**config.mk**
```make
export PLATFORM = ihp-sg13g2
export DESIGN_NAME = cpu_controller
export DESIGN_NICKNAME = d
export VERILOG_FILES = /design/src/rtl/cpu_controller.sv
export SDC_FILE = /design/constraint.sdc
export NUM_CORES = 1
export LEC_CHECK = 0
export BUFFER_PORTS_ARGS = -buffer_cell sg13g2_buf_2
export CAP_MARGIN = 20
export CORE_MARGIN = 25
export CORE_UTILIZATION = 45
export DETAILED_ROUTE_END_ITERATION = 7
export GPL_TIMING_DRIVEN = 1
export PLACE_DENSITY_LB_ADDON = 0.25
export SETUP_SLACK_MARGIN = 0.15
export SLEW_MARGIN = 25
export SYNTH_ARGS = -nofsm -noshare
export SYNTH_HDL_FRONTEND = slang
export SYNTH_SLANG_ARGS = --single-unit
```
**constraint.sdc**
```tcl
create_clock -name clk -period 1.1 [get_ports clk]
set_input_delay 0 -clock clk [delete_from_list [all_inputs] [get_ports clk]]
set_output_delay 0 -clock clk [all_outputs]
set_load 0.005 [all_outputs]
```
**src/rtl/cpu_controller.sv**
```systemverilog
// Multicycle control FSM for the simple datapath CPU.
// Holds the instruction register and sequences the datapath strobes.
module cpu_controller (
  input  logic        clk,
  input  logic        reset,
  input  logic        s,
  input  logic        load,
  input  logic [15:0] in,
  output logic        w,
  output logic [2:0]  readnum,
  output logic [2:0]  writenum,
  output logic        loada,
  output logic        loadb,
  output logic        loadc,
  output logic        loads,
  output logic        write,
  output logic        asel,
  output logic        bsel,
  output logic [1:0]  vsel,
  output logic [1:0]  shift,
  output logic [1:0]  ALUop,
  output logic [15:0] sximm5,
  output logic [15:0] sximm8
);

  typedef enum logic [2:0] {
    S_WAIT, S_DECODE, S_GET_A, S_GET_B,
    S_ALU, S_WRITE_REG, S_WRITE_IMM, S_STATUS
  } state_e;

  state_e      state_q, state_d;
  logic [15:0] ir_q, ir_d;

  logic       w_q, w_d;
  logic [2:0] readnum_q, readnum_d;
  logic [2:0] writenum_q, writenum_d;
  logic       loada_q, loada_d;
  logic       loadb_q, loadb_d;
  logic       loadc_q, loadc_d;
  logic       loads_q, loads_d;
  logic       write_q, write_d;
  logic       asel_q, asel_d;
  logic [1:0] vsel_q, vsel_d;
  logic [1:0] shift_q, shift_d;
  logic [1:0] aluop_q, aluop_d;

  logic [2:0] opc;
  logic [1:0] op;
  logic       is_movi, is_movr, is_mvn, is_alu3, is_cmp;

  assign opc     = ir_d[15:13];
  assign op      = ir_d[12:11];
  assign is_movi = (opc == 3'b110) && (op == 2'b10);
  assign is_movr = (opc == 3'b110) && (op == 2'b00);
  assign is_mvn  = (opc == 3'b101) && (op == 2'b11);
  assign is_alu3 = (opc == 3'b101) && (op != 2'b11);
  assign is_cmp  = (opc == 3'b101) && (op == 2'b01);

  // IR only changes in WAIT, so decoding ir_d is valid in every state
  always_comb begin
    ir_d = ir_q;
    if (state_q == S_WAIT && load) ir_d = in;
    state_d = state_q;
    unique case (state_q)
      S_WAIT:   if (s) state_d = S_DECODE;
      S_DECODE: begin
        unique case (1'b1)
          is_movi:          state_d = S_WRITE_IMM;
          is_movr, is_mvn:  state_d = S_GET_B;
          is_alu3:          state_d = S_GET_A;
          default:          state_d = S_WAIT;
        endcase
      end
      S_GET_A:  state_d = S_GET_B;
      S_GET_B:  state_d = is_cmp ? S_STATUS : S_ALU;
      S_ALU:    state_d = S_WRITE_REG;
      default:  state_d = S_WAIT;
    endcase
  end

  // outputs are registered from the next state so they stay Moore
  always_comb begin
    w_d        = 1'b0;
    readnum_d  = 3'd0;
    writenum_d = 3'd0;
    loada_d    = 1'b0;
    loadb_d    = 1'b0;
    loadc_d    = 1'b0;
    loads_d    = 1'b0;
    write_d    = 1'b0;
    asel_d     = 1'b0;
    vsel_d     = 2'b00;
    shift_d    = 2'b00;
    aluop_d    = 2'b00;
    unique case (state_d)
      S_WAIT:   w_d = 1'b1;
      S_GET_A: begin
        readnum_d = ir_d[10:8];
        loada_d   = 1'b1;
      end
      S_GET_B: begin
        readnum_d = ir_d[2:0];
        loadb_d   = 1'b1;
      end
      S_ALU: begin
        loadc_d = 1'b1;
        asel_d  = is_movr | is_mvn;
        shift_d = ir_d[4:3];
        aluop_d = is_movr ? 2'b00 : op;
      end
      S_STATUS: begin
        loads_d = 1'b1;
        shift_d = ir_d[4:3];
        aluop_d = 2'b01;
      end
      S_WRITE_REG: begin
        write_d    = 1'b1;
        writenum_d = ir_d[7:5];
      end
      S_WRITE_IMM: begin
        write_d    = 1'b1;
        writenum_d = ir_d[10:8];
        vsel_d     = 2'b01;
      end
      default: ;
    endcase
  end

  always_ff @(posedge clk) begin
    if (reset) begin
      state_q    <= S_WAIT;
      ir_q       <= 16'h0000;
      w_q        <= 1'b1;
      readnum_q  <= 3'd0;
      writenum_q <= 3'd0;
      loada_q    <= 1'b0;
      loadb_q    <= 1'b0;
      loadc_q    <= 1'b0;
      loads_q    <= 1'b0;
      write_q    <= 1'b0;
      asel_q     <= 1'b0;
      vsel_q     <= 2'b00;
      shift_q    <= 2'b00;
      aluop_q    <= 2'b00;
    end else begin
      state_q    <= state_d;
      ir_q       <= ir_d;
      w_q        <= w_d;
      readnum_q  <= readnum_d;
      writenum_q <= writenum_d;
      loada_q    <= loada_d;
      loadb_q    <= loadb_d;
      loadc_q    <= loadc_d;
      loads_q    <= loads_d;
      write_q    <= write_d;
      asel_q     <= asel_d;
      vsel_q     <= vsel_d;
      shift_q    <= shift_d;
      aluop_q    <= aluop_d;
    end
  end

  assign w        = w_q;
  assign readnum  = readnum_q;
  assign writenum = writenum_q;
  assign loada    = loada_q;
  assign loadb    = loadb_q;
  assign loadc    = loadc_q;
  assign loads    = loads_q;
  assign write    = write_q;
  assign asel     = asel_q;
  assign bsel     = 1'b0;
  assign vsel     = vsel_q;
  assign shift    = shift_q;
  assign ALUop    = aluop_q;
  assign sximm5   = {{11{ir_q[4]}}, ir_q[4:0]};
  assign sximm8   = {{8{ir_q[7]}}, ir_q[7:0]};

endmodule

```
# [Word level (Yosys, flattened, before mapping)]
# Index checks and enable logic that the tools add are counted.
# Widths: inputs -> output; s select.
[totals] regBits=38 in_bits=20 output_inout_bits=52 elab_cells=63
[op_classes] n_eq_ne=16 muxes=16 bitwise_logic=3 n_reduce_logical=14
[ops] cell="$eq 3x3->1 const B" n=7
[ops] cell="$mux 16" n=1
[ops] cell="$pmux 3 s5" n=1
[ops] cell="$eq 3x2->1 const B" n=4
[ops] cell="$pmux 3 s2" n=2
[ops] cell="$reduce_or 2->1" n=5
[ops] cell="$pmux 3 s3" n=1
[ops] cell="$mux 1" n=7
[ops] cell="$logic_and 1x1->1" n=6
[ops] cell="$logic_not 3->1" n=2
[ops] cell="$eq 2x2->1 const B" n=2
[ops] cell="$mux 2" n=2
[ops] cell="$pmux 2 s2" n=1
[ops] cell="$eq 3x1->1 const B" n=1
[ops] cell="$mux 3" n=1
[ops] cell="$eq 2x1->1 const B" n=1
[ops] cell="$logic_not 2->1" n=1
[ops] cell="$ne 2x2->1 const B" n=1
[ops] cell="$not 1->1" n=2
[ops] cell="$or 1x1->1" n=1

# [Longest topological paths before layout]
# Gate-level depths: netlist of run 1.
[depth] ltp_word=12 mapped_depth=7 depth_no_buf=6

# [Least setup slack after synthesis of run 1]
# No wires, ideal clock.
[synth_path] kind="reg-to-reg" startpoint="register state_q[2]" endpoint="register readnum_q[0], in the netlist readnum[0]" arrival_ns=1.055 required_time_ns=0.961 setup_slack_ns=-0.094 path_stages_with_launch=6 n_path_buf=0 cell_sequence="dfrbpq_1 -> nor4_2 -> a21oi_1 -> a21o_1 -> nand3b_1 -> a221oi_1"
[synth_via] elab_chain_cells=10 word_cells_on_any_way=27 classes_between="eq/ne: 12; mux: 6; reduce/logical: 9"
[synth_lines] element="start, declared" line_no="31" source="state_e state_q, state_d;"
[synth_lines] element="start signal, assigned" line_no="146" source="state_q <= state_d;"
[synth_lines] element="$logic_not 3->1" line_no="62, 64"
[synth_lines] element="$logic_and 1x1->1" line_no="62" source="if (state_q == S_WAIT && load) ir_d = in;"
[synth_lines] element="$mux 16" line_no="62"
[synth_lines] element="$eq 3x3->1 (tied with other cells)" line_no="53, 54"
[synth_lines] element="$logic_and 1x1->1 (on tied branches)" line_no="54, 55"
[synth_lines] element="$reduce_or 2->1" line_no="67" source="unique case (1'b1)"
[synth_lines] element="$pmux 3 s3" line_no="67"
[synth_lines] element="$pmux 3 s5" line_no="64" source="unique case (state_q)"
[synth_lines] element="$eq 3x2->1" line_no="95" source="unique case (state_d)"
[synth_lines] element="$pmux 3 s2 (*)" line_no="95"
[synth_lines] element="end signal, assigned" line_no="149" source="readnum_q <= readnum_d;"
[synth_lines] element="end, declared" line_no="35" source="logic [2:0] readnum_q, readnum_d;"
# Every way passes the cells marked *; elsewhere a longest branch is shown, timed or not.
# A chain may end at the register's enable or synchronous reset.

# [Final worst setup path of run 1]
[layout_path] startpoint="register ir_q[12]" endpoint="register loadc_q, in the netlist loadc"
[layout_via] elab_chain_cells=8 word_cells_on_any_way=17 classes_between="eq/ne: 5; mux: 5; reduce/logical: 7"
[layout_lines] element="start, declared" line_no="32" source="logic [15:0] ir_q, ir_d;"
[layout_lines] element="start signal, assigned" line_no="147" source="ir_q <= ir_d;"
[layout_lines] element="$mux 16 (*)" line_no="62"
[layout_lines] element="$eq 2x2->1 or $logic_not 2->1 (tied branches)" line_no="55, 54"
[layout_lines] element="$logic_and 1x1->1 (on tied branches)" line_no="55, 54"
[layout_lines] element="$reduce_or 2->1" line_no="67"
[layout_lines] element="$pmux 3 s3" line_no="67"
[layout_lines] element="$pmux 3 s5 (*)" line_no="64"
[layout_lines] element="$eq 3x3->1 (*)" line_no="95"
[layout_lines] element="$mux 1 (*)" line_no="95"
[layout_lines] element="end signal, assigned" line_no="153" source="loadc_q <= loadc_d;"
[layout_lines] element="end, declared" line_no="39" source="logic loadc_q, loadc_d;"
# Marked as above.

==> reports/results.ini, run 1 <==
[grt]
grt_pass1_wl_mm = 11.26
antenna_found_initial = 0
grt-ovfl-total = 0
grt_max_degree = 9
first_global_vias = 1671
track_usage = 0.05782

[placed_design]
port_buffers = 69
place_area_um2 = 4019
gp_congestion = 0.5725
post-dp-hpwl_mm = 5.771
dp_cells = 284
pre_cts_ws_ns = -0.02193

[drt]
ant_nets = 0
drt-initial-drc-count = 154
via_per_inst = 4.997
vias = 1694
wl_per_cell_um = 24.52
drc = 0
routed_wl_mm = 8.311
dr.pass1.iters = 4

[critical_path]
cp_max_fo = 4
cp.arrival_ns = 1.28
slowest_delay_ns = 0.20
cp.required_ns = 1.21
criticalPathCategory = reg -> reg
start_kind = flip-flop
path_buf_inv = 3
endpoint_kind = flip-flop
path_cells = and2_1, a22oi_1, nor2_2, buf_1, nor3_2, nand3_1, buf_1, inv_1
critPathMostFrequentCell = buf_1
critPathTopFamily = simple AND/OR/NAND/NOR gates
cp_slowest_cell = dfrbpq_2

[sta]
setup_tns_ns = -0.3106
setup_viol_count_final = 8
fmax_mhz = 856.4
skew_ns = 0.01013
finalCritPeriodShare = 1.061
fin_crit_ns = 1.168
fin_ws_ns = -0.06764
slew_headroom = 0.9192
fanout_violations = 0
hold_violations = 0
whs_ns = 0.05841
slew_viol_final = 0
worst_pin_slew_ns = 0.2027
rsz0062_at_grt = true

[cts]
insertion_delay_ns = 0.23
path_clk_slew_ns = 0.05
cts_max_level = 3
numCtsBuffers = 9
root_buffer = buf_4
clock_sinks = 37
cts_tree = done
clock_path_buffers = 2

[floorplan]
initial_core_util = 0.4833
chipWidth_um = 134.4
ios = 72
die_area_um2 = 18060
placeableCoreArea_um2 = 6630
die_height_um = 134.4
nWellTaps = 0
rows = 21

[run_status]
status = finished, violations left
violations = setup timing

[logic_synthesis]
syn_area_um2 = 3204
synth_warnings = 1
synth-seq-cells = 37
synth-seq-area-share = 0.5657
synth_cells = 194
avgSynthCellArea_um2 = 16.52
ys_types = 25
synth_top_area_frac = 0.5657
synthTopCellsByArea = dfrbpq_1 (57%), buf_1 (8.6%), nand2_1 (5.4%)
synth_top_area_cell = dfrbpq_1

[finish]
design_area_um2 = 4824
area_growth_pct = 50.57
final_core_util = 0.7277
fin_cells = 339
fillers = 287
layout.nets = 354
drive_above_1_share = 0.3923
diodes = 0

[pwr]
p_leak_nw = 151.1
power_mw = 2.873
ir_worst_vdd_v = 0.006549
power_density_nw_per_um2 = 595.5

[job]
maxCapViolCount = 0

[worst_hold_path]
hold_class = in -> reg

[cells in the mapped netlist (all sizes together)]
cell type	n
nand4	1
nor2b	17
buf	39
nand3	1
nor4	4
a221oi	1
nand3b	3
and2	8
nand2b	5
tielo	1
tiehi	1
a21o	5
o21ai	1
a22oi	5
mux2	6
inv	5
and4	1
nand2	24
nor2	12
nor3	2
a21oi	14
or2	1
dfrbpq	37
[registers in the layout, summed over array words and instances, names as in the netlist]
signal / count
readnum: 3
write: 1
state_q: 3
loads: 1
shift: 2
writenum: 3
vsel: 1
asel: 1
w: 1
loadb: 1
ALUop: 2
loadc: 1
ir_q: 16
loada: 1
[metal layers]
metal,GRT usage,vias up,wire (um)
Metal4,0.001804,0,296
Metal2,0.1476,753,4628
Metal3,0.08880,57,3386
Metal1,-,884,-
Metal5,0,-,0
[logic make-up after synthesis]
logic type	after synthesis	share of synthesized area
AND/OR/NAND/NOR	79	0.2146
buffers and inverters	44	0.09740
flip-flops	37	0.5657
AO/OA/AOI/OAI	26	0.08375
multiplexers	6	0.03398
other	2	0.004530
[repair_timing]
| action | in CTS | in global routing |
|---|---|---|
| pin swaps | 7 | 9 |
| hold endpoints to repair | 11 | 0 |
| hold buffers | 11 | 0 |
| gates cloned | 0 | 0 |
| setup buffers | 11 | 17 |
| endpoints found under the setup margin | 33 | 37 |
| gates resized for setup | 21 | 28 |
[tightest hold or removal path, cell delays in order]
cell and delay, ns:
buf_2 0.07, mux2_1 0.12, nor2b_1 0.07
[cell usage in the layout, fill, tap and decap left out, drive strengths merged, types with 2 or more instances in the layout]
cell	instances
a21o	5
a21oi	14
a22oi	5
and2	8
buf	133
dfrbpq	37
dlygate4sd3	11
inv	8
mux2	6
nand2	24
nand2b	5
nand3b	3
nor2	12
nor2b	17
nor3	2
nor4	4
tiehi	37
tielo	2
[final timing paths]
check / end / start / slack, ns / cells after the start
worst min register to register: ir_q[13]$_SDFF_PP0_ / ir_q[13]$_SDFF_PP0_ / 0.33 / 2
worst max register to register: loadc$_SDFF_PP0_ / ir_q[12]$_SDFF_PP0_ / -0.07 / 8
worst max-delay path: loadc$_SDFF_PP0_ / ir_q[12]$_SDFF_PP0_ / -0.07 / 8
worst min-delay path: ir_q[12]$_SDFF_PP0_ / in[12] / 0.06 / 3
[final cells by class]
cell class,count,area (um2),area share
timing repair buffer,131,1299,0.2693
clock inverter,3,16.33,0.003385
clock buffer,13,159.7,0.03310
multi-input combinational,111,1212,0.2512
inverter,5,27.22,0.005641
tie,39,283.0,0.05867
sequential,37,1827,0.3787
[power by group]
part	internal, mW	total (mW)	switching [mW]
clock	0.348	0.666	0.317
sequential	1.87	1.89	0.0219
combinational	0.175	0.318	0.143
Power figures use the tool's default switching activity.
==> inputs of run 2 (changes only) <==
Settings changed: ABC_AREA from default to 1, CORE_UTILIZATION 45 to 46.
==> reports/results.ini, run 2 <==
[run_status]
status = finished, violations left  ; unchanged
violations = setup timing  ; unchanged

[sta]
hold_violations = 0  ; unchanged
fmax_mhz = 692.1  ; was 856.4 MHz
skew_ns = 0.004347  ; was 0.01013 ns
fin_crit_ns = 1.445  ; was 1.168 ns
fanout_violations = 0  ; unchanged
rsz0062_at_grt = true  ; unchanged
setup_viol_count_final = 21  ; was 8
fin_ws_ns = -0.3448  ; was -0.06764 ns
finalCritPeriodShare = 1.313  ; was 1.061
worst_pin_slew_ns = 0.1886  ; was 0.2027 ns
slew_viol_final = 0  ; unchanged
slew_headroom = 0.9248  ; was 0.9192

[cts]
clock_path_buffers = 2  ; unchanged
root_buffer = buf_4  ; unchanged
numCtsBuffers = 9  ; unchanged
path_clk_slew_ns = 0.04  ; was 0.05 ns
cts_max_level = 3  ; unchanged
insertion_delay_ns = 0.23  ; about the same
clock_sinks = 37  ; unchanged
cts_tree = done  ; unchanged

[logic_synthesis]
synthTopCellsByArea = dfrbpq_1 (54%), buf_1 (8.2%), nor2_1 (7.7%)  ; was dfrbpq_1 (57%), buf_1 (8.6%), nand2_1 (5.4%)
yosys.area_share.simple = 0.2722  ; was 0.2146
synth_compound_area_frac = 0.06613  ; was 0.08375
synth_cells = 233  ; was 194
synth_top_area_frac = 0.5374  ; was 0.5657
synth-seq-cells = 37  ; unchanged
synth_top_area_cell = dfrbpq_1  ; unchanged
synth_warnings = 1  ; unchanged
ys.flop_type = dfrbpq_1  ; unchanged
synth-seq-area-share = 0.5374  ; was 0.5657
synth_common_cells = buf_1 (38), dfrbpq_1 (37), nor2_1 (36)  ; was buf_1 (38), dfrbpq_1 (37), nand2_1 (24)
synth_comb_area_leader = simple AND/OR/NAND/NOR gates  ; unchanged
synth_xor_area_frac = 0  ; unchanged
synth_mux_area_frac = 0  ; was 0.03398
yosysMostFrequentCell = buf_1  ; unchanged
avgSynthCellArea_um2 = 14.48  ; was 16.52 um2
syn_area_um2 = 3373  ; was 3204 um2
ys_types = 21  ; was 25

[finish]
fin_cells = 388  ; was 339
final_cell_mix = buf_2 (80), buf_1 (58), tiehi (37)  ; was buf_2 (76), buf_1 (42), tiehi (37)
drive_above_1_share = 0.3402  ; was 0.3923
top_register = ir_q  ; unchanged
area_growth_pct = 44.76  ; was 50.57%
layout.nets = 403  ; was 354
largest_reg_flops = 16  ; unchanged
final_common_cell = buf_2  ; unchanged
diodes = 0  ; unchanged

[job]
maxCapViolCount = 0  ; unchanged

[critical_path]
cp.required_ns = 1.21  ; about the same
cp_max_fo = 6  ; was 4
r2r.worst_path.cells = 14  ; was 8
reg2reg_slack_ns = -0.34  ; was -0.07 ns
start_kind = flip-flop  ; unchanged
rr_startpoint = state_q[0]$_SDFF_PP0_  ; was ir_q[12]$_SDFF_PP0_
criticalPathCategory = reg -> reg  ; unchanged
reg2reg_to = readnum[1]$_SDFF_PP0_  ; was loadc$_SDFF_PP0_
endpoint_kind = flip-flop  ; unchanged
cp.arrival_ns = 1.55  ; was 1.28 ns

[drt]
wl_metal4_um = 129  ; was 296 um
via_per_inst = 4.394  ; was 4.997
vias = 1705  ; was 1694
routed_wl_mm = 7.443  ; was 8.311 mm
wl_per_cell_um = 19.18  ; was 24.52 um
drt-initial-drc-count = 78  ; was 154
wl_metal3_mm = 3.086  ; was 3.386 mm
drt-metal2-wl_mm = 4.226  ; was 4.628 mm
dr.pass1.iters = 4  ; unchanged
ant_nets = 0  ; unchanged
drc = 0  ; unchanged

[floorplan]
chipWidth_um = 135.6  ; was 134.4 um
placeableCoreArea_um2 = 7065  ; was 6630 um2
die_height_um = 135.6  ; was 134.4 um
die_area_um2 = 18400  ; was 18060 um2
nWellTaps = 0  ; unchanged
rows = 22  ; was 21
ios = 72  ; unchanged
initial_core_util = 0.4774  ; was 0.4833

[pwr]
p_seq_frac = 0.616  ; was 0.657
p_leak_nw = 160.3  ; was 151.1 nW
combPwrFrac = 0.169  ; was 0.111
power_density_nw_per_um2 = 640.6  ; was 595.5 nW/um2
ir_worst_vdd_v = 0.005446  ; was 0.006549 V
pwr-share-clk = 0.215  ; was 0.232
p_sw_frac = 0.1983  ; was 0.1679
intPower_mw = 2.507  ; was 2.391 mW
switchingPower_uw = 620.3  ; was 482.3 uW
power_mw = 3.128  ; was 2.873 mW

[grt]
grt_max_degree = 9  ; unchanged
grt_pass1_wl_mm = 11.15  ; was 11.26 mm
first_global_vias = 1767  ; was 1671
grt-ovfl-total = 0  ; unchanged
track_usage = 0.05679  ; was 0.05782
antenna_found_initial = 0  ; unchanged

[worst_hold_path]
min_to = ir_q[0]$_SDFF_PP0_  ; was ir_q[12]$_SDFF_PP0_
hold_class = in -> reg  ; unchanged
hold_path.startpoint = in[0]  ; was in[12]
whs_path_depth = 3  ; unchanged

[placed_design]
port_buffers = 69  ; unchanged
gp_congestion = 0.5909  ; was 0.5725
post-dp-hpwl_mm = 6.027  ; was 5.771 mm
dp_cells = 356  ; was 284

==> run 2: changes by cell type after synthesis, moves of 5 or more <==
cell,before,now
a21o_1,5,0
nor2_1,12,36
and2_1,8,1
o21ai_1,1,14
inv_1,5,21
mux2_1,6,0
nand3_1,1,12
nor2b_1,17,4
a21oi_1,14,7
nand2b_1,5,16
==> run 2: timing repair <==
item                                    CTS  global route
resized for setup                        19            18
endpoints found under the hold margin     4             2
pin swaps                                15            12
endpoints found under the setup margin   31            37
setup buffers                             7             6
hold buffers                              2             1
==> run 2: kinds of logic after synthesis <==
family                 count (synthesis)
DFF                                   37
AOI/OAI and AO/OA                     24
other                                  2
and+or+nand+nor                      110
buffers and inverters                 60
==> run 2: final cells by class <==
| class | count | area [um2] |
|---|---|---|
| clock buffer | 13 | 159.7 |
| sequential | 37 | 1818 |
| inverter | 21 | 121.6 |
| timing repair buffer | 141 | 1252 |
| multi-input combinational | 134 | 1232 |
| fill | 393 | 2183 |
| tie | 39 | 283.0 |
| clock inverter | 3 | 16.33 |
==> run 2: worst max-delay path, cell delays in order, from the launching register on <==
cell and delay, ns:
dfrbpq_2 0.19, nor2_2 0.09, nand2_2 0.11, buf_1 0.11
buf_8 0.08, nor2_1 0.05, nor2b_1 0.05, nor2_1 0.06
nand3_1 0.15, nand2_2 0.07, nor2_1 0.04, nor2_1 0.08
nor2b_2 0.14, nor2_2 0.05, a21oi_1 0.06
==> run 2: stage by stage <==
| step | cell area (um2) | setup slack [ns] | hold WS (ns) | setup TNS (ns) | util |
|---|---|---|---|---|---|
| after global placement | 4416 | -0.2682 | 0.2239 | -3.615 | 0.6251 |
| after CTS | 4739 | -0.2864 | 0.001800 | -4.002 | 0.6708 |
| after global routing | 4883 | -0.4633 | 0.009022 | -6.977 | 0.6911 |
| after detailed placement | 4416 | -0.3130 | 0.2230 | -4.348 | 0.6251 |
| final | 4883 | -0.3448 | 0.008869 | -4.330 | 0.6911 |
| after floorplan | 3676 | -0.2529 | 0.06383 | -2.107 | - |
==> run 2: layer usage <==
layer	part of all wire	up-vias	global-route usage
Metal5	0	-	0
Metal4	0.017	0	0
Metal3	0.41	20	0.08501
Metal2	0.57	686	0.1495
Metal1	-	999	-
==> run 2: power groups by stage <==
| stage | logic, mW | registers [mW] | clock network [mW] |
|---|---|---|---|
| 6_report | 0.530 | 1.93 | 0.672 |
| 5_1_grt | 0.597 | 1.93 | 0.754 |
| 4_1_cts | 0.493 | 1.93 | 0.697 |
| 3_5_place_dp | 0.465 | 1.95 | 0 |
| 3_3_place_gp | 0.455 | 1.95 | 0 |
| 2_1_floorplan | 0.275 | 1.95 | 0 |
==> run 2: worst max-delay path by stage <==
stage | startpoint | to | depth (start not counted)
final | state_q[0]$_SDFF_PP0_ | readnum[1]$_SDFF_PP0_ | 14
after global routing | state_q[0]$_SDFF_PP0_ | readnum[1]$_SDFF_PP0_ | 14
after CTS | state_q[1]$_SDFF_PP0_ | readnum[1]$_SDFF_PP0_ | 12
after detailed placement | state_q[0]$_SDFF_PP0_ | readnum[1]$_SDFF_PP0_ | 13
after global placement | state_q[0]$_SDFF_PP0_ | readnum[0]$_SDFF_PP0_ | 14
after floorplan | state_q[0]$_SDFF_PP0_ | readnum[0]$_SDFF_PP0_ | 12
